--- src/rtl/measure_pkg.sv ---
// Shared encodings and defaults for the cursor measurement sequencer.
package measure_pkg;

  localparam int unsigned NUM_W_DEF = 14;

  localparam logic [2:0] MEAS_NONE = 3'd0;
  localparam logic [2:0] MEAS_X    = 3'd1;
  localparam logic [2:0] MEAS_Y    = 3'd2;

  localparam logic [1:0] S_IDLE  = 2'd0;
  localparam logic [1:0] S_DIFF  = 2'd1;
  localparam logic [1:0] S_SCALE = 2'd2;
  localparam logic [1:0] S_DONE  = 2'd3;

  function automatic logic is_measure(input logic [2:0] mode);
    return (mode == MEAS_X) || (mode == MEAS_Y);
  endfunction

endpackage

--- src/rtl/measure_refresh_timer.sv ---
// Free-running refresh counter: counts 0..REFRESH_CYCLES-1 and flags the wrap cycle.
module measure_refresh_timer #(
  parameter int unsigned REFRESH_CYCLES = 1_000_000
) (
  input  logic clock,
  input  logic reset,
  output logic wrap
);

  localparam int unsigned CW = (REFRESH_CYCLES > 1) ? $clog2(REFRESH_CYCLES) : 1;
  localparam logic [CW-1:0] LAST = CW'(REFRESH_CYCLES - 1);

  logic [CW-1:0] count;

  assign wrap = (count == LAST);

  always_ff @(posedge clock or posedge reset) begin
    if (reset) begin
      count <= '0;
    end else if (wrap) begin
      count <= '0;
    end else begin
      count <= count + CW'(1);
    end
  end

endmodule

--- src/rtl/measure_sequencer.sv ---
// Handshaked cursor measurement: snapshot, |delta|, scale, saturate, publish.
// Optional auto-refresh requests are enabled with MEASURE_AUTO_REFRESH_EN.
module measure_sequencer
  import measure_pkg::*;
#(
  parameter int unsigned NUM_W          = NUM_W_DEF,
  parameter int unsigned REFRESH_CYCLES = 1_000_000
) (
  input  logic             clock,
  input  logic             reset,
  input  logic             measureReq,
  input  logic [2:0]       measurement,
  input  logic [1:0]       waveSel,
  input  logic [10:0]      cursorx1,
  input  logic [10:0]      cursorx2,
  input  logic [10:0]      cursory1,
  input  logic [10:0]      cursory2,
  input  logic [5:0]       sampleadjust1,
  input  logic [5:0]       sampleadjust2,
  input  logic [3:0]       shiftDown1,
  input  logic [3:0]       shiftDown2,
  output logic             measureBusy,
  output logic             measureValid,
  output logic [NUM_W-1:0] num,
  output logic             overflow
);

  localparam logic [25:0] MAXV = 26'((64'd1 << NUM_W) - 64'd1);

  logic [1:0]  state;
  logic [2:0]  snapMode;
  logic [10:0] snapA, snapB;
  logic [5:0]  snapAdj;
  logic [3:0]  snapShift;
  logic [10:0] delta;
  logic [25:0] prod;

  logic        autoReq;
  logic        req;
  logic [10:0] selA, selB;
  logic [5:0]  selAdj;
  logic [3:0]  selShift;
  logic [16:0] xprod;

`ifdef MEASURE_AUTO_REFRESH_EN
  measure_refresh_timer #(
    .REFRESH_CYCLES(REFRESH_CYCLES)
  ) u_refresh (
    .clock(clock),
    .reset(reset),
    .wrap (autoReq)
  );
`else
  // REFRESH_CYCLES is kept only so both builds share one parameter list.
  assign autoReq = 1'b0 & (REFRESH_CYCLES == 0);
`endif

  assign req         = measureReq | autoReq;
  assign measureBusy = (state != S_IDLE);
  assign xprod       = 17'(delta) * 17'(snapAdj);

  always_comb begin
    selA     = cursorx1;
    selB     = cursorx2;
    selAdj   = sampleadjust1;
    selShift = shiftDown1;
    if (measurement == MEAS_Y) begin
      selA = cursory1;
      selB = cursory2;
    end
    if (waveSel == 2'd1) begin
      selAdj   = sampleadjust2;
      selShift = shiftDown2;
    end
  end

  always_ff @(posedge clock or posedge reset) begin
    if (reset) begin
      state        <= S_IDLE;
      snapMode     <= MEAS_NONE;
      snapA        <= '0;
      snapB        <= '0;
      snapAdj      <= '0;
      snapShift    <= '0;
      delta        <= '0;
      prod         <= '0;
      num          <= '0;
      overflow     <= 1'b0;
      measureValid <= 1'b0;
    end else begin
      measureValid <= 1'b0;
      case (state)
        S_IDLE: begin
          if (req) begin
            if (is_measure(measurement)) begin
              snapMode  <= measurement;
              snapA     <= selA;
              snapB     <= selB;
              snapAdj   <= selAdj;
              snapShift <= selShift;
              state     <= S_DIFF;
            end else begin
              num          <= '0;
              overflow     <= 1'b0;
              measureValid <= 1'b1;
            end
          end
        end
        S_DIFF: begin
          delta <= (snapA >= snapB) ? (snapA - snapB) : (snapB - snapA);
          state <= S_SCALE;
        end
        S_SCALE: begin
          if (snapMode == MEAS_X) begin
            prod <= 26'(xprod >> snapShift);
          end else begin
            prod <= 26'(delta) << snapShift;
          end
          state <= S_DONE;
        end
        default: begin
          if (prod > MAXV) begin
            num      <= NUM_W'(MAXV);
            overflow <= 1'b1;
          end else begin
            num      <= NUM_W'(prod);
            overflow <= 1'b0;
          end
          measureValid <= 1'b1;
          state        <= S_IDLE;
        end
      endcase
    end
  end

endmodule

--- config.mk ---
export PLATFORM = asap7
export DESIGN_NAME = measure_sequencer
export DESIGN_NICKNAME = d
export VERILOG_FILES = /design/src/rtl/measure_pkg.sv /design/src/rtl/measure_refresh_timer.sv /design/src/rtl/measure_sequencer.sv
export SDC_FILE = /design/constraint.sdc
export NUM_CORES = 1
export LEC_CHECK = 0
export ABC_CLOCK_PERIOD_IN_PS = 729
export BUFFER_PORTS_ARGS = -buffer_cell BUFx2_ASAP7_75t_R
export CORE_ASPECT_RATIO = 1.1
export CORE_MARGIN = 1
export CORE_UTILIZATION = 60
export CORNER = TC
export DETAILED_ROUTE_END_ITERATION = 7
export PLACE_DENSITY = 0.91
export SLEW_MARGIN = 0
export SYNTH_ARGS = -nofsm -noshare
export SYNTH_HDL_FRONTEND = slang
export SYNTH_SLANG_ARGS = --single-unit
--- constraint.sdc ---
# times in ps, capacitances in fF
create_clock -name clock -period 729 [get_ports clock]
set_input_delay 109.35 -clock clock [delete_from_list [all_inputs] [get_ports clock]]
set_output_delay 109.35 -clock clock [all_outputs]
set_load 0.5 [all_outputs]
--- asap7_excerpts/config.mk ---
# Excerpt of asap7/config.mk
# The design's config.mk overrides what is set with ?=.
export DONT_USE_CELLS          = *x1p*_ASAP7* *xp*_ASAP7*
export DONT_USE_CELLS          += SDF* ICG*
export PLACE_DENSITY ?= 0.60
export MIN_ROUTING_LAYER       ?= M2
export MIN_CLK_ROUTING_LAYER   ?= M4
export MAX_ROUTING_LAYER       ?= M7
--- asap7_excerpts/tech.lef ---
# Excerpt of asap7/lef/asap7_tech_1x_201209.lef
LAYER M1
  TYPE ROUTING ;
  DIRECTION VERTICAL ;
  PITCH 0.036 ;
  WIDTH 0.018 ;
END M1
LAYER M2
  TYPE ROUTING ;
  DIRECTION HORIZONTAL ;
  WIDTH 0.018 ;
  PITCH 0.045 0.036 ;
END M2
LAYER M3
  TYPE ROUTING ;
  DIRECTION VERTICAL ;
  PITCH 0.036 ;
  WIDTH 0.018 ;
END M3
LAYER M4
  TYPE ROUTING ;
  DIRECTION HORIZONTAL ;
  PITCH 0.048 ;
  WIDTH 0.024 ;
END M4
LAYER M5
  TYPE ROUTING ;
  DIRECTION VERTICAL ;
  PITCH 0.048 ;
  WIDTH 0.024 ;
END M5
LAYER M6
  TYPE ROUTING ;
  DIRECTION HORIZONTAL ;
  PITCH 0.064 ;
  WIDTH 0.032 ;
END M6
LAYER M7
  TYPE ROUTING ;
  DIRECTION VERTICAL ;
  PITCH 0.064 ;
  WIDTH 0.032 ;
  TYPE ROUTING ;
  DIRECTION VERTICAL ;
END M7
# Excerpt of asap7/lef/asap7sc7p5t_28_R_1x_220121a.lef
SITE asap7sc7p5t
  CLASS CORE ;
  SIZE 0.054 BY 0.270 ;
END asap7sc7p5t
--- asap7_excerpts/setRC.tcl ---
# Excerpt of asap7/setRC.tcl
# Resistance in kohm and capacitance in fF, per um of wire. Final timing uses extracted values instead.
set_layer_rc -layer M2 -resistance 4.62311E-02 -capacitance 1.84542E-01
set_layer_rc -layer M3 -resistance 3.63251E-02 -capacitance 1.53955E-01
set_layer_rc -layer M4 -resistance 2.03083E-02 -capacitance 1.89434E-01
set_layer_rc -layer M5 -resistance 1.93005E-02 -capacitance 1.71593E-01
set_layer_rc -layer M6 -resistance 1.18619E-02 -capacitance 1.76146E-01
set_layer_rc -layer M7 -resistance 1.25311E-02 -capacitance 1.47030E-01
set_wire_rc -signal -resistance 3.23151E-02 -capacitance 1.73323E-01
set_wire_rc -clock -resistance 5.13971E-02 -capacitance 1.44549E-01
--- asap7_excerpts/cells.lib ---
/* Parts of the Liberty data used for synthesis and timing (excerpt, values as in the source).
   Cells: for some kinds of gate, the type with the most instances after synthesis of run 1. Some
   cells of the worst setup path after layout of run 1 are included. Delay tables are given for some
   arcs of that path. Where several tables fit an arc's edges, the slowest sets its delay; tables
   that set no delay on this path are left out. The other tables are samples, cut to their first
   index points. Units and nominal conditions, the same in each file, are given once. Everything
   else is left out. */
/* asap7/lib/NLDM/asap7sc7p5t_INVBUF_RVT_TT_nldm_220122.lib.gz */
library (asap7sc7p5t_INVBUF_RVT_TT_nldm_211120) {
  delay_model : table_lookup;
  capacitive_load_unit (1,ff);
  leakage_power_unit : "1pW";
  time_unit : "1ps";
  voltage_unit : "1V";
  nom_temperature : 25;
  nom_voltage : 0.7;
  operating_conditions (PVT_0P7V_25C) {
    process : 1;
    temperature : 25;
    voltage : 0.7;
  }
  cell (INVx1_ASAP7_75t_R) {
    area : 0.04374;
    leakage_power () {
      value : 51.1588;
    }
    pin (Y) {
      direction : output;
      function : "!A";
      max_capacitance : 46.08;
    }
    pin (A) {
      direction : input;
      capacitance : 0.619928;
      rise_capacitance : 0.619928;
      fall_capacitance : 0.619647;
    }
  }
}
/* asap7/lib/NLDM/asap7sc7p5t_OA_RVT_TT_nldm_211120.lib.gz */
library (asap7sc7p5t_OA_RVT_TT_nldm_211120) {
  lu_table_template (delay_template_7x7_x1) {
    variable_1 : input_net_transition;
    variable_2 : total_output_net_capacitance;
  }
  power_lut_template (power_template_7x7_x1) {
    variable_1 : input_transition_time;
    variable_2 : total_output_net_capacitance;
  }
  cell (OA211x2_ASAP7_75t_R) {
    area : 0.11664;
    leakage_power () {
      value : 158.446;
    }
    pin (Y) {
      direction : output;
      function : "(A1 * B * C) + (A2 * B * C)";
      max_capacitance : 92.16;
      internal_power () {
        related_pin : "C";
        when : "(!A1 * A2 * B)";
        rise_power (power_template_7x7_x1) {
          index_1 ("5, 10");
          index_2 ("1.44, 2.88, 5.76");
          values ( \
            "0.182451, 0.188444, 0.196101", \
            "0.18054, 0.186668, 0.194851" \
          );
        }
      }
    }
    pin (A1) {
      direction : input;
      capacitance : 0.488092;
      rise_capacitance : 0.483123;
      fall_capacitance : 0.488092;
    }
    pin (A2) {
      direction : input;
      capacitance : 0.516908;
      rise_capacitance : 0.516651;
      fall_capacitance : 0.516908;
    }
    pin (B) {
      direction : input;
      capacitance : 0.393812;
      rise_capacitance : 0.393812;
      fall_capacitance : 0.387549;
    }
    pin (C) {
      direction : input;
      capacitance : 0.404454;
      rise_capacitance : 0.404454;
      fall_capacitance : 0.395856;
    }
  }
  cell (OA21x2_ASAP7_75t_R) {
    area : 0.10206;
    pin (Y) {
      direction : output;
      function : "(A1 * B) + (A2 * B)";
      max_capacitance : 92.16;
      timing () {
        related_pin : "A1";
        timing_sense : positive_unate;
        timing_type : combinational;
        cell_rise (delay_template_7x7_x1) {
          index_1 ("5, 10, 20, 40, 80, 160, 320");
          index_2 ("1.44, 2.88, 5.76, 11.52, 23.04, 46.08, 92.16");
          values ( \
            "21.0349, 24.7127, 31.0961, 42.888, 65.8592, 111.526, 202.702", \
            "22.5516, 26.2269, 32.6024, 44.4034, 67.3865, 113.053, 204.213", \
            "25.8528, 29.4723, 35.859, 47.6353, 70.6087, 116.278, 207.46", \
            "31.4207, 35.1185, 41.488, 53.3278, 76.3307, 122.024, 213.208", \
            "39.0918, 42.889, 49.3248, 61.2205, 84.3366, 130.022, 221.215", \
            "49.5126, 53.5061, 60.0619, 71.9549, 95.0135, 140.977, 232.102", \
            "62.9081, 67.4055, 74.4146, 86.3333, 109.276, 155.125, 246.276" \
          );
        }
      }
    }
    pin (A1) {
      direction : input;
      capacitance : 0.554684;
      rise_capacitance : 0.547145;
      fall_capacitance : 0.554684;
    }
    pin (A2) {
      direction : input;
      capacitance : 0.584891;
      rise_capacitance : 0.583924;
      fall_capacitance : 0.584891;
    }
    pin (B) {
      direction : input;
      capacitance : 0.572654;
      rise_capacitance : 0.572654;
      fall_capacitance : 0.565111;
    }
  }
}
/* asap7/lib/NLDM/asap7sc7p5t_SEQ_RVT_TT_nldm_220123.lib */
library (asap7sc7p5t_SEQ_RVT_TT_nldm_220123) {
  power_lut_template (passive_power_template_7x1) {
    variable_1 : input_transition_time;
  }
  cell (DFFASRHQNx1_ASAP7_75t_R) {
    area : 0.37908;
    leakage_power () {
      value : 288.555;
    }
    pin (QN) {
      direction : output;
      function : "IQN";
      max_capacitance : 46.08;
    }
    pin (CLK) {
      direction : input;
      capacitance : 0.462899;
      rise_capacitance : 0.462899;
      fall_capacitance : 0.461096;
      internal_power () {
        when : "(!D * !RESETN * !SETN * !QN)";
        rise_power (passive_power_template_7x1) {
          index_1 ("5, 10");
          values ( \
            "0.267014, 0.264108" \
          );
        }
      }
    }
    pin (D) {
      direction : input;
      capacitance : 0.561679;
      rise_capacitance : 0.561679;
      fall_capacitance : 0.558755;
    }
    pin (RESETN) {
      direction : input;
      capacitance : 0.73979;
      rise_capacitance : 0.73979;
      fall_capacitance : 0.737324;
    }
    pin (SETN) {
      direction : input;
      capacitance : 1.07945;
      rise_capacitance : 1.07724;
      fall_capacitance : 1.07945;
    }
    ff (IQN,IQNN) {
      clear : "!SETN";
      clocked_on : "CLK";
      next_state : "!D";
      preset : "!RESETN";
    }
  }
}
/* asap7/lib/NLDM/asap7sc7p5t_SIMPLE_RVT_TT_nldm_211120.lib.gz */
library (asap7sc7p5t_SIMPLE_RVT_TT_nldm_211120) {
  lu_table_template (delay_template_7x7_x1) {
    variable_1 : input_net_transition;
    variable_2 : total_output_net_capacitance;
  }
  cell (FAx1_ASAP7_75t_R) {
    area : 0.20412;
    pin (CON) {
      direction : output;
      function : "(!A * !B) + (!A * !CI) + (!B * !CI)";
      max_capacitance : 46.08;
      timing () {
        related_pin : "CI";
        timing_sense : negative_unate;
        timing_type : combinational;
        when : "(!A * B)";
        cell_rise (delay_template_7x7_x1) {
          index_1 ("5, 10, 20, 40, 80, 160, 320");
          index_2 ("0.72, 1.44, 2.88, 5.76, 11.52, 23.04, 46.08");
          values ( \
            "18.5292, 24.3588, 35.7799, 58.4032, 103.493, 193.529, 373.62", \
            "20.0723, 25.8776, 37.3081, 60.1437, 105.255, 195.299, 375.353", \
            "23.0903, 28.9828, 40.3977, 63.193, 108.287, 198.24, 378.392", \
            "29.4827, 35.5839, 47.0042, 69.6555, 114.823, 204.723, 384.704", \
            "38.4409, 46.6601, 60.2238, 83.0802, 127.573, 217.715, 398.184", \
            "50.8361, 61.5532, 79.7082, 108.747, 155.583, 244.996, 424.536", \
            "67.4513, 81.5754, 105.874, 144.815, 205.82, 300.854, 479.231" \
          );
        }
      }
    }
    pin (SN) {
      direction : output;
      function : "(A * B * !CI) + (A * !B * CI) + (!A * B * CI) + (!A * !B * !CI)";
      max_capacitance : 46.08;
    }
    pin (A) {
      direction : input;
      capacitance : 1.82696;
      rise_capacitance : 1.82329;
      fall_capacitance : 1.82696;
    }
    pin (B) {
      direction : input;
      capacitance : 1.99671;
      rise_capacitance : 1.99586;
      fall_capacitance : 1.99671;
    }
    pin (CI) {
      direction : input;
      capacitance : 1.49446;
      rise_capacitance : 1.4923;
      fall_capacitance : 1.49446;
    }
  }
  cell (NAND2x1_ASAP7_75t_R) {
    area : 0.08748;
    leakage_power () {
      value : 91.2355;
    }
    pin (Y) {
      direction : output;
      function : "(!A) + (!B)";
      max_capacitance : 46.08;
    }
    pin (A) {
      direction : input;
      capacitance : 0.990183;
      rise_capacitance : 0.990183;
      fall_capacitance : 0.953971;
    }
    pin (B) {
      direction : input;
      capacitance : 0.990331;
      rise_capacitance : 0.988843;
      fall_capacitance : 0.990331;
    }
  }
  cell (XNOR2x2_ASAP7_75t_R) {
    area : 0.16038;
    pin (Y) {
      direction : output;
      function : "(A * B) + (!A * !B)";
      max_capacitance : 92.16;
      timing () {
        related_pin : "B";
        timing_sense : negative_unate;
        timing_type : combinational;
        when : "!A";
        cell_fall (delay_template_7x7_x1) {
          index_1 ("5, 10, 20, 40, 80, 160, 320");
          index_2 ("1.44, 2.88, 5.76, 11.52, 23.04, 46.08, 92.16");
          values ( \
            "34.1295, 37.7838, 43.7251, 54.0229, 73.1925, 110.789, 185.707", \
            "35.6131, 39.2336, 45.1802, 55.4651, 74.6497, 112.252, 187.178", \
            "38.2382, 41.883, 47.8217, 58.1077, 77.2829, 114.908, 189.825", \
            "42.1618, 45.8018, 51.7357, 62.0223, 81.1895, 118.785, 193.701", \
            "47.7911, 51.4048, 57.3205, 67.564, 86.7248, 124.338, 199.27", \
            "55.7011, 59.3283, 65.2642, 75.5284, 94.6766, 132.29, 207.137", \
            "66.5066, 70.1011, 76.0546, 86.3914, 105.582, 143.169, 218.006" \
          );
        }
      }
    }
    pin (A) {
      direction : input;
      capacitance : 0.972655;
      rise_capacitance : 0.968393;
      fall_capacitance : 0.972655;
    }
    pin (B) {
      direction : input;
      capacitance : 0.940348;
      rise_capacitance : 0.940348;
      fall_capacitance : 0.83577;
    }
  }
}
=== Use of the excerpt's cells after synthesis of run 1 ===
{| class="wikitable"
|+ Instances and area
! cell type !! count !! area of all instances (um2)
|-
| INVx1 || 153 || 6.692
|-
| NAND2x1 || 93 || 8.136
|-
| DFFASRHQNx1 || 90 || 34.117
|-
| OA211x2 || 74 || 8.631
|-
| OA21x2 || 59 || 6.022
|-
| XNOR2x2 || 36 || 5.774
|-
| FAx1 || 35 || 7.144
|-
| other types (42) || 568 || 60.215
|-
| total || 1108 || 136.731
|}

=== Cell delays on the worst setup path of the routed design of run 1 ===
With extracted wires. A load is pins plus wire; the timer also models wire resistance, so a delay can differ from the table's value at that load.

* Kind: register -> register
* Clock arrival at the launching flip-flop: 66.6 ps

{| class="wikitable"
|+ Arcs
! cell type !! arc !! edges !! wire delay to the input (ps) !! slew at the input (ps) !! fanout !! output load (fF) !! cell delay (ps) !! output arrival (ps)
|-
| DFFASRHQNx1 || CLK->QN || rise->fall || 0.0 || 26.9 || 8 || 7.75 || 94.5 || 161.2
|-
| NOR2x1 || B->Y || fall->rise || 0.8 || 72.6 || 1 || 2.04 || 29.2 || 191.1
|-
| FAx1 || B->SN || rise->fall || 0.1 || 36.8 || 2 || 2.38 || 77.1 || 268.3
|-
| XOR2x2 || A->Y || fall->rise || 0.3 || 74.1 || 1 || 2.16 || 50.4 || 319.1
|-
| FAx1 || B->CON || rise->fall || 0.2 || 16.9 || 2 || 1.89 || 26.3 || 345.5
|-
| FAx1 || CON->SN || fall->rise || 0.0 || 36.9 || 1 || 0.71 || 20.8 || 366.3
|-
| INVx1 || A->Y || rise->fall || 0.1 || 35.0 || 1 || 2.09 || 19.5 || 385.9
|-
| FAx1 || B->CON || fall->rise || 0.1 || 22.7 || 2 || 2.02 || 36.5 || 422.5
|-
| INVx1 || A->Y || rise->fall || 0.1 || 54.3 || 1 || 1.62 || 20.8 || 443.5
|-
| FAx1 || CI->CON || fall->rise || 0.1 || 23.6 || 2 || 2.21 || 36.3 || 479.9
|-
| MAJx2 || B->Y || rise->rise || 0.1 || 58.1 || 1 || 1.47 || 38.5 || 518.5
|-
| MAJx2 || C->Y || rise->rise || 0.2 || 15.2 || 3 || 3.05 || 29.7 || 548.4
|-
| OA21x2 || A1->Y || rise->rise || 0.2 || 21.5 || 2 || 1.75 || 27.0 || 575.6
|-
| XNOR2x2 || B->Y || rise->fall || 0.1 || 13.6 || 3 || 2.12 || 38.2 || 614.0
|-
| OR2x2 || B->Y || fall->fall || 0.2 || 14.5 || 1 || 0.49 || 23.3 || 637.5
|-
| OA211x2 || B->Y || fall->fall || 0.0 || 12.4 || 2 || 1.57 || 37.9 || 675.5
|-
| AO21x1 || B->Y || fall->fall || 0.1 || 18.4 || 2 || 1.27 || 26.5 || 702.1
|-
| OA211x2 || A2->Y || fall->fall || 0.1 || 16.7 || 1 || 0.69 || 32.8 || 735.0
|-
| AO221x1 || B2->Y || fall->fall || 0.1 || 12.8 || 1 || 0.74 || 29.6 || 764.7
|}

* Arrival: 764.7 ps
* Data required time: 789.7 ps
* Setup slack: 25.0 ps

==> results of run 1 <==
==> kinds of logic (layout without fill, tap and decap cells) <==
logic type	after synthesis	in the layout
fa+ha+maj	61	61
flops	90	90
compound gates	340	340
xor+xnor	53	53
other cells	1	90
buf+inv	230	289
simple gates	333	333
==> area by class of cell <==
cell class                      count  area, um^2  share of cell area (%)
Tie cell                           90        3.94                    2.64
Clock inverter                      4       0.321                   0.215
Clock buffer                       11        1.20                   0.803
Tap cell                          116        3.38                    2.27
Timing Repair Buffer              120        9.27                    6.23
Multi-Input combinational cell    787        89.8                    60.3
Sequential cell                    90        34.1                    22.9
Inverter                          154        6.87                    4.61
==> routing by layer <==
layer	up-vias	part of all wire [%]	track usage, %
M1	3856	-	-
M2	5546	32	22.8
M3	651	55	24.9
M4	83	9.8	2.66
M5	4	3.1	2.62
M6	2	0	0
M7	-	0.15	0.154
==> worst min-delay path by stage <==
stage / from / endpoint / depth (start not counted)
global placement: prod[9] / num[9] / 1
detailed placement: prod[20] / prod[20] / 1
CTS: measurement[0] / snapMode[1] / 2
global route: measurement[0] / snapMode[1] / 2
floorplan: prod[20] / prod[20] / 1
finish: measurement[0] / snapMode[1] / 2
==> worst register-to-register path, stage delays in order, from the launching register on <==
cell         delay [ps]
DFFASRHQNx1          95
NOR2x1               30
FAx1                 77
XOR2x2               51
FAx1                 47
INVx1                20
FAx1                 37
INVx1                21
FAx1                 36
MAJx2                39
MAJx2                30
OA21x2               27
XNOR2x2              38
OR2x2                23
OA211x2              38
AO21x1               27
OA211x2              33
AO221x1              30
==> state kept, by name (all words and copies together) (netlist names) <==
| signal | cells |
|---|---|
| delta | 11 |
| num | 14 |
| snapAdj | 6 |
| snapShift | 4 |
| snapB | 11 |
| snapA | 11 |
| overflow | 1 |
| prod | 26 |
| snapMode | 3 |
| state | 2 |
| measureValid | 1 |
==> what timing repair did <==
action,in CTS,in global routing
endpoints found under the setup margin,0,16
setup buffers,0,7
endpoints found under the hold margin,0,0
==> per-stage QoR <==
stage / utilization [%] / cell area, um^2
floorplan: - / 141
global placement: 65.2 / 147
detailed placement: 65.2 / 147
CTS: 65.9 / 148
global route: 66.2 / 149
finish: 66.2 / 149
==> cells in the final DEF (no fill, tap or decap), types with 31 or more instances in the layout <==
cell,count
AND2x2,61
AO21x1,55
AOI21x1,46
BUFx2,89
BUFx3,31
DFFASRHQNx1,90
FAx1,35
INVx1,152
NAND2x1,93
NOR2x1,72
OA211x2,74
OA21x2,59
OR2x2,41
TIEHIx1,90
XNOR2x2,36
==> results.md, run 1 <==
* First-pass GRT wire length at 4310 um
* Clk sinks at 90
* Layout Cells excl Fill at 1372
* Fin Clk Skew at 5.00 ps
* Maximum clock rate at 1.42 GHz
* Rel. slew slack at 6.34%
* Dpl cells at 1350
* DRT Pass-1 Iters at 4
* Io pins at 89
* Worst setup EP type: flip-flop
* Status: finished, final reports clean
* M3 WL post-DR at 1460 um
* Adder-cell share of the synthesized area at 7.72%
* PortBufs at 88
* RSZ-0062 raised after global routing: false
* Final Max Tran Viols at 0
* TNS Setup at 0 ps
* Die area at 292 um^2
* RR Startpoint: snapAdj[0]
* XOR/XNOR Fraction of Synth Area at 6.26%
* Hold slack at 53.6 ps
* Net count of the finished layout at 1359
* Iteration-0 DRC Markers at 333
* Syn Inst Count at 1108
* Actual slew at the worst max-slew pin at 300 ps
* Top FF cell, synth: DFFASRHQNx1
* Routed Antenna Nets at 0
* CP max stage delay at 95 ps
* CP required at 790 ps
* Largest family of logic cells by synthesized area: compound AO/OA/AOI/OAI gates
* Most frequent CP cell: FAx1
* Min-delay worst type: in -> reg
* Critical Path, Cell by Cell: NOR2x1 -> FAx1 -> XOR2x2 -> FAx1 -> INVx1 -> FAx1 -> INVx1 -> FAx1 -> MAJx2 -> MAJx2 -> OA21x2 -> XNOR2x2 -> OR2x2 -> OA211x2 -> AO21x1 -> OA211x2 -> AO221x1
* Filler instances at 1121
* Vias per cell at 7.39
* DP Wirelength at 2160 um
* Final setup viols at 0
* Synth Register Bits at 90
* Tot GR Track Use at 11.0%
* Die H at 17.8 um
* # DRC at 0
* Biggest area consumer among synthesized cells: DFFASRHQNx1
* CTS Hold Buffers Added at 0
* Initial core utilization at 60.8%
* CP bufs+invs at 2
* Place WS at 5.97 ps
* Wl on M2 at 834 um
* Num CTS Buffers at 9
* Crit path time final at 704 ps
* Hold Violations, Final at 0
* WP data arrival at 765 ps
* YS warnings at 1
* Leading post-synthesis cells by cell area: DFFASRHQNx1 25%, OA211x2 6.3%, NAND2x1 6.0%
* Number of max-cap violations at 0
* Minimum setup slack among reg-to-reg paths at 25 ps
* Post-Syn Area per Cell at 0.123 um^2
* Final worst slack at 25.0 ps
* Area share of the largest cell type after synthesis at 25.0%
* Setup CP Type: reg -> reg
* Critical path's slowest cell: DFFASRHQNx1
* Die X at 16.4 um
* Crit path launch type: flip-flop
* Fraction of layout cells with a size suffix above 1 at 37.9%
* Worst setup endpoint: prod[2]
* Drt wl/cell at 1.93 um
* Wire length on M4 at 258 um
* Worst reg2reg path depth at 17
* Post-synth top cells: 153 x INVx1, 93 x NAND2x1, 90 x DFFASRHQNx1
* Sequential cell area fraction in the yosys report at 25.0%
* Layout area overhead at 8.86%
* Routed vias at 10142
* Worst Path Max Fanout at 8
* Clock Tree Buf Depth at 2
* Largest net degree at the start of global routing at 91
* Reg2reg end: prod[2]
* Async SR Flop Fraction at 100%
* Final WL at 2640 um
* Antenna diode count at 0
* Simple-gate share of the synthesized area at 21.9%
* Post-synthesis compound-gate area fraction at 29.8%
* GP Congestion at 0.654
* Delay-heaviest family, CP: adder cells
* Critical path depth at 17
* Synth unique cells at 49
* Vias in the first global route at 9386
* CTS root buf: BUFx4
* CTS tree: done
* Clk slew on worst S/H paths at 27 ps
* Count leader, synth: INVx1
* Core Area at 225 um^2
* Rows at 58
* H-tree Lvls at 3
* Fin crit share at 96.6%
* PostCTS Resize Cnt at 0
* Netlist Area Pre-Place at 137 um^2
* Aggregate global routing overflow at 0
* CP startpoint: snapAdj[0]
* Worst-skew pair later-pin latency at 67 ps
Power of run 1 is not shown: default switching activity piles up to over one toggle a cycle in this logic, so the estimate is an artifact.
==> run 2, diff against run 1 <==
--- a/config.mk
+++ b/config.mk
@@ -5,6 +5,7 @@
 export SDC_FILE = /design/constraint.sdc
 export NUM_CORES = 1
 export LEC_CHECK = 0
+export ABC_AREA = 1
 export ABC_CLOCK_PERIOD_IN_PS = 729
 export BUFFER_PORTS_ARGS = -buffer_cell BUFx2_ASAP7_75t_R
 export CORE_ASPECT_RATIO = 1.1
==> results.md, run 2 <==
* Iteration-0 DRC Markers at 217 (was 333)
* Biggest area consumer among synthesized cells: DFFASRHQNx1 (unchanged)
* Layout area overhead at 9.42% (was 8.86%)
* Fin crit share at 89.9% (was 96.6%)
* Routed Antenna Nets at 0 (unchanged)
* CTS tree: done (unchanged)
* Setup CP Type: reg -> reg (unchanged)
* Count leader, synth: NOR2x1 (was INVx1)
* Netlist Area Pre-Place at 132 um^2 (was 137 um^2)
* Core Area at 217 um^2 (was 225 um^2)
* Net count of the finished layout at 1379 (was 1359)
* DRT Pass-1 Iters at 4 (unchanged)
* Worst-skew pair later-pin latency at 67 ps (about the same)
* Die X at 16.2 um (was 16.4 um)
* Synth unique cells at 35 (was 49)
* Tot GR Track Use at 11.1% (was 11.0%)
* Actual slew at the worst max-slew pin at 272 ps (was 300 ps)
* RSZ-0062 raised after global routing: false (unchanged)
* Leading post-synthesis cells by cell area: DFFASRHQNx1 26%, NOR2x1 12%, AO21x1 8.8% (was DFFASRHQNx1 25%, OA211x2 6.3%, NAND2x1 6.0%)
* Io pins at 89 (unchanged)
* PostCTS Resize Cnt at 0 (unchanged)
* Vias in the first global route at 9040 (was 9386)
* Vias per cell at 6.95 (was 7.39)
* Sequential cell area fraction in the yosys report at 25.8% (was 25.0%)
* Simple-gate share of the synthesized area at 25.9% (was 21.9%)
* Hold Violations, Final at 0 (unchanged)
* Clock Tree Buf Depth at 2 (unchanged)
* Crit path time final at 655 ps (was 704 ps)
* M3 usage at 25.9% (was 24.9%)
* Clk slew on worst S/H paths at 28 ps (was 27 ps)
* CTS Hold Buffers Added at 0 (unchanged)
* Post-synthesis compound-gate area fraction at 26.6% (was 29.8%)
* Rows at 57 (was 58)
* Routed vias at 9667 (was 10142)
* Multi-input logic area at 84.9 um^2 (was 89.8 um^2)
* Min-delay worst type: reg -> reg (was in -> reg)
* WP data arrival at 700 ps (was 765 ps)
* Syn Inst Count at 1130 (was 1108)
* First-pass GRT wire length at 4190 um (was 4310 um)
* Filler instances at 1060 (was 1121)
* Max reg flops at 26 (unchanged)
* CTS root buf: BUFx4 (unchanged)
* Maximum clock rate at 1.53 GHz (was 1.42 GHz)
* Async SR Flop Fraction at 100% (unchanged)
* Drt wl/cell at 1.83 um (was 1.93 um)
* # DRC at 0 (unchanged)
* XOR/XNOR Fraction of Synth Area at 6.08% (was 6.26%)
* Rel. slew slack at 15.1% (was 6.34%)
* YS warnings at 1 (unchanged)
* Final Max Tran Viols at 0 (unchanged)
* Top FF cell, synth: DFFASRHQNx1 (unchanged)
* Crit path launch type: flip-flop (unchanged)
* Reg area at 34.1 um^2 (unchanged)
* Worst setup EP type: flip-flop (unchanged)
* PortBufs at 88 (unchanged)
* Die H at 17.6 um (was 17.8 um)
* Largest net degree at the start of global routing at 91 (unchanged)
* CP startpoint: delta[1] (was snapAdj[0])
* Largest reg by FF count: prod (unchanged)
* Hold Crit Start: snapMode[1] (was measurement[0])
* Post-CTS Setup Repair Bufs at 0 (unchanged)
* Area share of the largest cell type after synthesis at 25.8% (was 25.0%)
* Final setup viols at 0 (unchanged)
* Clk sinks at 90 (unchanged)
* Number of max-cap violations at 0 (unchanged)
* Fraction of layout cells with a size suffix above 1 at 22.0% (was 37.9%)
* GP Congestion at 0.650 (was 0.654)
* CP required at 773 ps (was 790 ps)
* Adder-cell share of the synthesized area at 5.49% (was 7.72%)
* Synth Register Bits at 90 (unchanged)
* Largest family of logic cells by synthesized area: compound AO/OA/AOI/OAI gates (unchanged)
* DP Wirelength at 2110 um (was 2160 um)
* Final WL at 2550 um (was 2640 um)
* Initial core utilization at 61.1% (was 60.8%)
* Routing usage on M4 at 2.55% (was 2.66%)
* Worst Path Max Fanout at 9 (was 8)
* Commonest cells after routing, fill and taps aside: 185 x NOR2x1, 178 x INVx1, 133 x AO21x1 (was 152 x INVx1, 93 x NAND2x1, 90 x DFFASRHQNx1, 90 x TIEHIx1, 89 x BUFx2)
* RR Startpoint: delta[1] (was snapAdj[0])
* Commonest non-fill, non-tap cell in the layout: NOR2x1 (was INVx1)
* Post-Syn Area per Cell at 0.117 um^2 (was 0.123 um^2)
* Num CTS Buffers at 9 (unchanged)
* TNS Setup at 0 ps (unchanged)
* H-tree Lvls at 3 (unchanged)
* Aggregate global routing overflow at 0 (unchanged)
* Die area at 284 um^2 (was 292 um^2)
* GRT Max-Usage Layer: M3 (unchanged)
* Largest registers: prod (26), num (14) (unchanged)
* Post-synth top cells: 185 x NOR2x1, 179 x INVx1, 133 x AO21x1 (was 153 x INVx1, 93 x NAND2x1, 90 x DFFASRHQNx1)
* M2 Resource Use GR at 23.2% (was 22.8%)
* Fin Clk Skew at 4.86 ps (was 5.00 ps)
* Antenna diode count at 0 (unchanged)
* Status: finished, final reports clean (unchanged)
run 2: changes by cell type in the layout (fill, tap and decap cells not counted), moves of 29 or more:
cell | previous run | this run
NOR2x1 | 72 | 185
OR2x2 | 41 | 5
OA21x2 | 59 | 19
NAND2x1 | 93 | 64
OA211x2 | 74 | 23
AO21x1 | 55 | 133
run 2: layout make-up:
cell class	instances	share of cell area, %
Multi-Input combinational cell	784	58.6
Clock inverter	4	0.412
Timing Repair Buffer	107	5.57
Tie cell	90	2.72
Inverter	190	5.87
Clock buffer	12	1.02
Sequential cell	90	23.5
Tap cell	114	2.29
run 2: kinds of logic (layout without fill, tap and decap cells):
| kind of cell | count (synthesis) | count (layout) |
|---|---|---|
| simple gates | 370 | 370 |
| compound gates | 328 | 328 |
| buf+inv | 255 | 313 |
| flops | 90 | 90 |
| xor+xnor | 50 | 50 |
| fa+ha+maj | 36 | 36 |
| other cells | 1 | 90 |
run 2: worst max-delay path: stages (launching register included):
cell and delay, ps:
DFFASRHQNx1 103, NOR2x1 35, XOR2x2 37, XOR2x2 36
FAx1 41, INVx1 20, FAx1 61, INVx1 30
FAx1 38, INVx1 16, NAND2x1 16, OAI21x1 18
AOI21x1 21, INVx1 12, AOI21x1 17, XOR2x2 33
NOR2x1 18, OAI21x1 18, AOI21x1 24, NAND2x1 18
AOI22x1 18
run 2: stage by stage:
step / util, % / worst slack (ps) / std cells / cell area [um^2] / hold WS (ps)
after floorplan: - / 92.8 / 1219 / 136 / 55.6
after global placement: 65.9 / 99.1 / 1375 / 143 / 57.5
after CTS: 66.8 / 76.7 / 1391 / 145 / 57.9
after global routing: 66.8 / 46.4 / 1391 / 145 / 59.8
after detailed placement: 65.9 / 77.8 / 1375 / 143 / 58.8
final: 66.8 / 73.6 / 1391 / 145 / 57.2
run 2: final timing paths:
| kind | endpoint | slack [ps] | cells after the start |
|---|---|---|---|
| setup / recovery | prod[14] | 74 | 20 |
| hold / removal | snapMode[1] | 57 | 1 |
| setup reg to reg | prod[14] | 74 | 20 |
| hold reg to reg | snapMode[1] | 57 | 1 |
| max in group asynchronous | delta[7] | 566 | 2 |
| min in group asynchronous | prod[25] | 96 | 2 |
run 2: metal layers:
metal  part of all wire (%)  wire length [um]
M2                       31               799
M3                       55              1410
M4                       11               280
M5                      2.2                56
M6                        0                 0
M7                        0                 0
Power of run 2 is left out for the same reason.
==> run 3, diff against run 2 <==
--- a/config.mk
+++ b/config.mk
@@ -12,9 +12,11 @@
 export CORE_MARGIN = 1
 export CORE_UTILIZATION = 60
 export CORNER = TC
+export CTS_CLUSTER_DIAMETER = 5
 export DETAILED_ROUTE_END_ITERATION = 7
-export PLACE_DENSITY = 0.91
+export PLACE_DENSITY = 0.82
 export SLEW_MARGIN = 0
 export SYNTH_ARGS = -nofsm -noshare
 export SYNTH_HDL_FRONTEND = slang
 export SYNTH_SLANG_ARGS = --single-unit
+export TNS_END_PERCENT = 50
==> results.md, run 3 (synthesis results as in run 2) <==
* Status: finished, final reports clean (unchanged)
* DP Wirelength at 2090 um (was 2110 um)
* PortBufs at 88 (unchanged)
* Rows at 57 (unchanged)
* Worst setup endpoint: prod[13] (was prod[14])
* CP required at 787 ps (was 773 ps)
* Antenna diode count at 0 (unchanged)
* Num CTS Buffers at 9 (unchanged)
* Worst setup EP type: flip-flop (unchanged)
* Tot GR Track Use at 11.1% (about the same)
* RSZ-0062 raised after global routing: false (unchanged)
* Routed Antenna Nets at 0 (unchanged)
* Actual slew at the worst max-slew pin at 247 ps (was 272 ps)
* Io pins at 89 (unchanged)
* Minimum setup slack among reg-to-reg paths at 55 ps (was 74 ps)
* Setup CP Type: reg -> reg (unchanged)
* Multi-input logic area at 84.9 um^2 (unchanged)
* Largest net degree at the start of global routing at 53 (was 91)
* Commonest cells after routing, fill and taps aside: 185 x NOR2x1, 178 x INVx1, 133 x AO21x1 (unchanged)
* TNS Setup at 0 ps (unchanged)
* Largest reg by FF count: prod (unchanged)
* First-pass GRT wire length at 4150 um (was 4190 um)
* Largest registers: prod (26), num (14) (unchanged)
* CP startpoint: delta[8] (was delta[1])
* Final setup viols at 0 (unchanged)
* Clk slew on worst S/H paths at 30 ps (was 28 ps)
* CTS Hold Buffers Added at 0 (unchanged)
* WP data arrival at 732 ps (was 700 ps)
* Clock Tree Buf Depth at 2 (unchanged)
* Reg2reg end: prod[13] (was prod[14])
* H-tree Lvls at 3 (unchanged)
* Dpl cells at 1374 (was 1375)
* Commonest non-fill, non-tap cell in the layout: NOR2x1 (unchanged)
* Net count of the finished layout at 1378 (was 1379)
* Vias per cell at 6.93 (was 6.95)
* Clk sinks at 90 (unchanged)
* DRT Pass-1 Iters at 4 (unchanged)
* Routed vias at 9635 (was 9667)
* Fin crit share at 92.5% (was 89.9%)
* Layout Cells excl Fill at 1390 (was 1391)
* Layout area overhead at 9.49% (was 9.42%)
* Iteration-0 DRC Markers at 241 (was 217)
* Rel. slew slack at 22.9% (was 15.1%)
* Maximum clock rate at 1.48 GHz (was 1.53 GHz)
* PostCTS Resize Cnt at 0 (unchanged)
* Reg area at 34.1 um^2 (unchanged)
* CTS root buf: BUFx4 (unchanged)
* Worst Path Max Fanout at 7 (was 9)
* RR Startpoint: delta[8] (was delta[1])
* Die area at 284 um^2 (unchanged)
* GP Congestion at 0.620 (was 0.650)
* Min-delay worst type: reg -> reg (unchanged)
* Final WL at 2550 um (about the same)
* Crit path launch type: flip-flop (unchanged)
* Filler instances at 1233 (was 1060)
* Fraction of layout cells with a size suffix above 1 at 21.9% (was 22.0%)
* Vias in the first global route at 8848 (was 9040)
* Drt wl/cell at 1.84 um (was 1.83 um)
* Die X at 16.2 um (unchanged)
* Aggregate global routing overflow at 0 (unchanged)
* Hold Violations, Final at 0 (unchanged)
* Worst-skew pair later-pin latency at 68 ps (was 67 ps)
* Core Area at 217 um^2 (unchanged)
* Number of max-cap violations at 0 (unchanged)
* # DRC at 0 (unchanged)
* Fin Clk Skew at 4.97 ps (was 4.86 ps)
* Final Max Tran Viols at 0 (unchanged)
* Worst reg2reg path depth at 20 (unchanged)
* Initial core utilization at 61.1% (unchanged)
* Die H at 17.6 um (unchanged)
* Post-CTS Setup Repair Bufs at 0 (unchanged)
* Max reg flops at 26 (unchanged)
* Crit path time final at 674 ps (was 655 ps)
* CTS tree: done (unchanged)
[run 3: worst max-delay path, cell delays in order (launching register included)]
cell         delay, ps
DFFASRHQNx1         87
INVx1               32
NAND2x1             25
FAx1                63
FAx1                56
INVx1               23
FAx1                69
XOR2x2              49
INVx1               17
NOR2x1              19
NAND2x1             13
NOR2x1              16
INVx1               15
AOI21x1             20
NOR2x1              15
XOR2x2              39
NOR2x1              18
OAI21x1             32
AOI21x1             22
NAND2x1             19
AOI22x1             12
[run 3: layout make-up]
cell class                      instances  area share (%)
Clock buffer                           11           0.915
Multi-Input combinational cell        784            58.5
Tap cell                              114            2.29
Sequential cell                        90            23.5
Inverter                              190            5.86
Tie cell                               90            2.71
Clock inverter                          5           0.633
Timing Repair Buffer                  106            5.51
[run 3: worst min path at each step]
stage	from	endpoint	slack [ps]	depth (start not counted)
after global routing	reset	prod[20]	56	2
after global placement	snapMode[1]	snapMode[1]	58	1
after CTS	prod[16]	prod[16]	57	1
after detailed placement	prod[14]	prod[14]	58	1
final	snapMode[2]	snapMode[2]	58	1
after floorplan	prod[14]	prod[14]	56	1
[run 3: per-layer routing]
metal	global-route usage, %	up-vias	wire [um]
M6	0	0	0
M4	2.73	51	241
M5	2.37	0	55
M3	25.0	529	1410
M7	0	-	0
M2	23.5	5287	847
M1	-	3768	-
[run 3: through the flow]
step                      hold WS (ps)  setup slack [ps]  instance area, um^2  utilization [%]
after floorplan                   55.6              92.8                  136                -
after global placement            57.9              81.8                  143             65.8
after detailed placement          57.7              64.0                  143             65.8
after CTS                         57.5              61.5                  145             66.9
after global routing              56.0              30.1                  145             66.9
final                             58.2              54.9                  145             66.9
Power of run 3 is left out for the same reason.
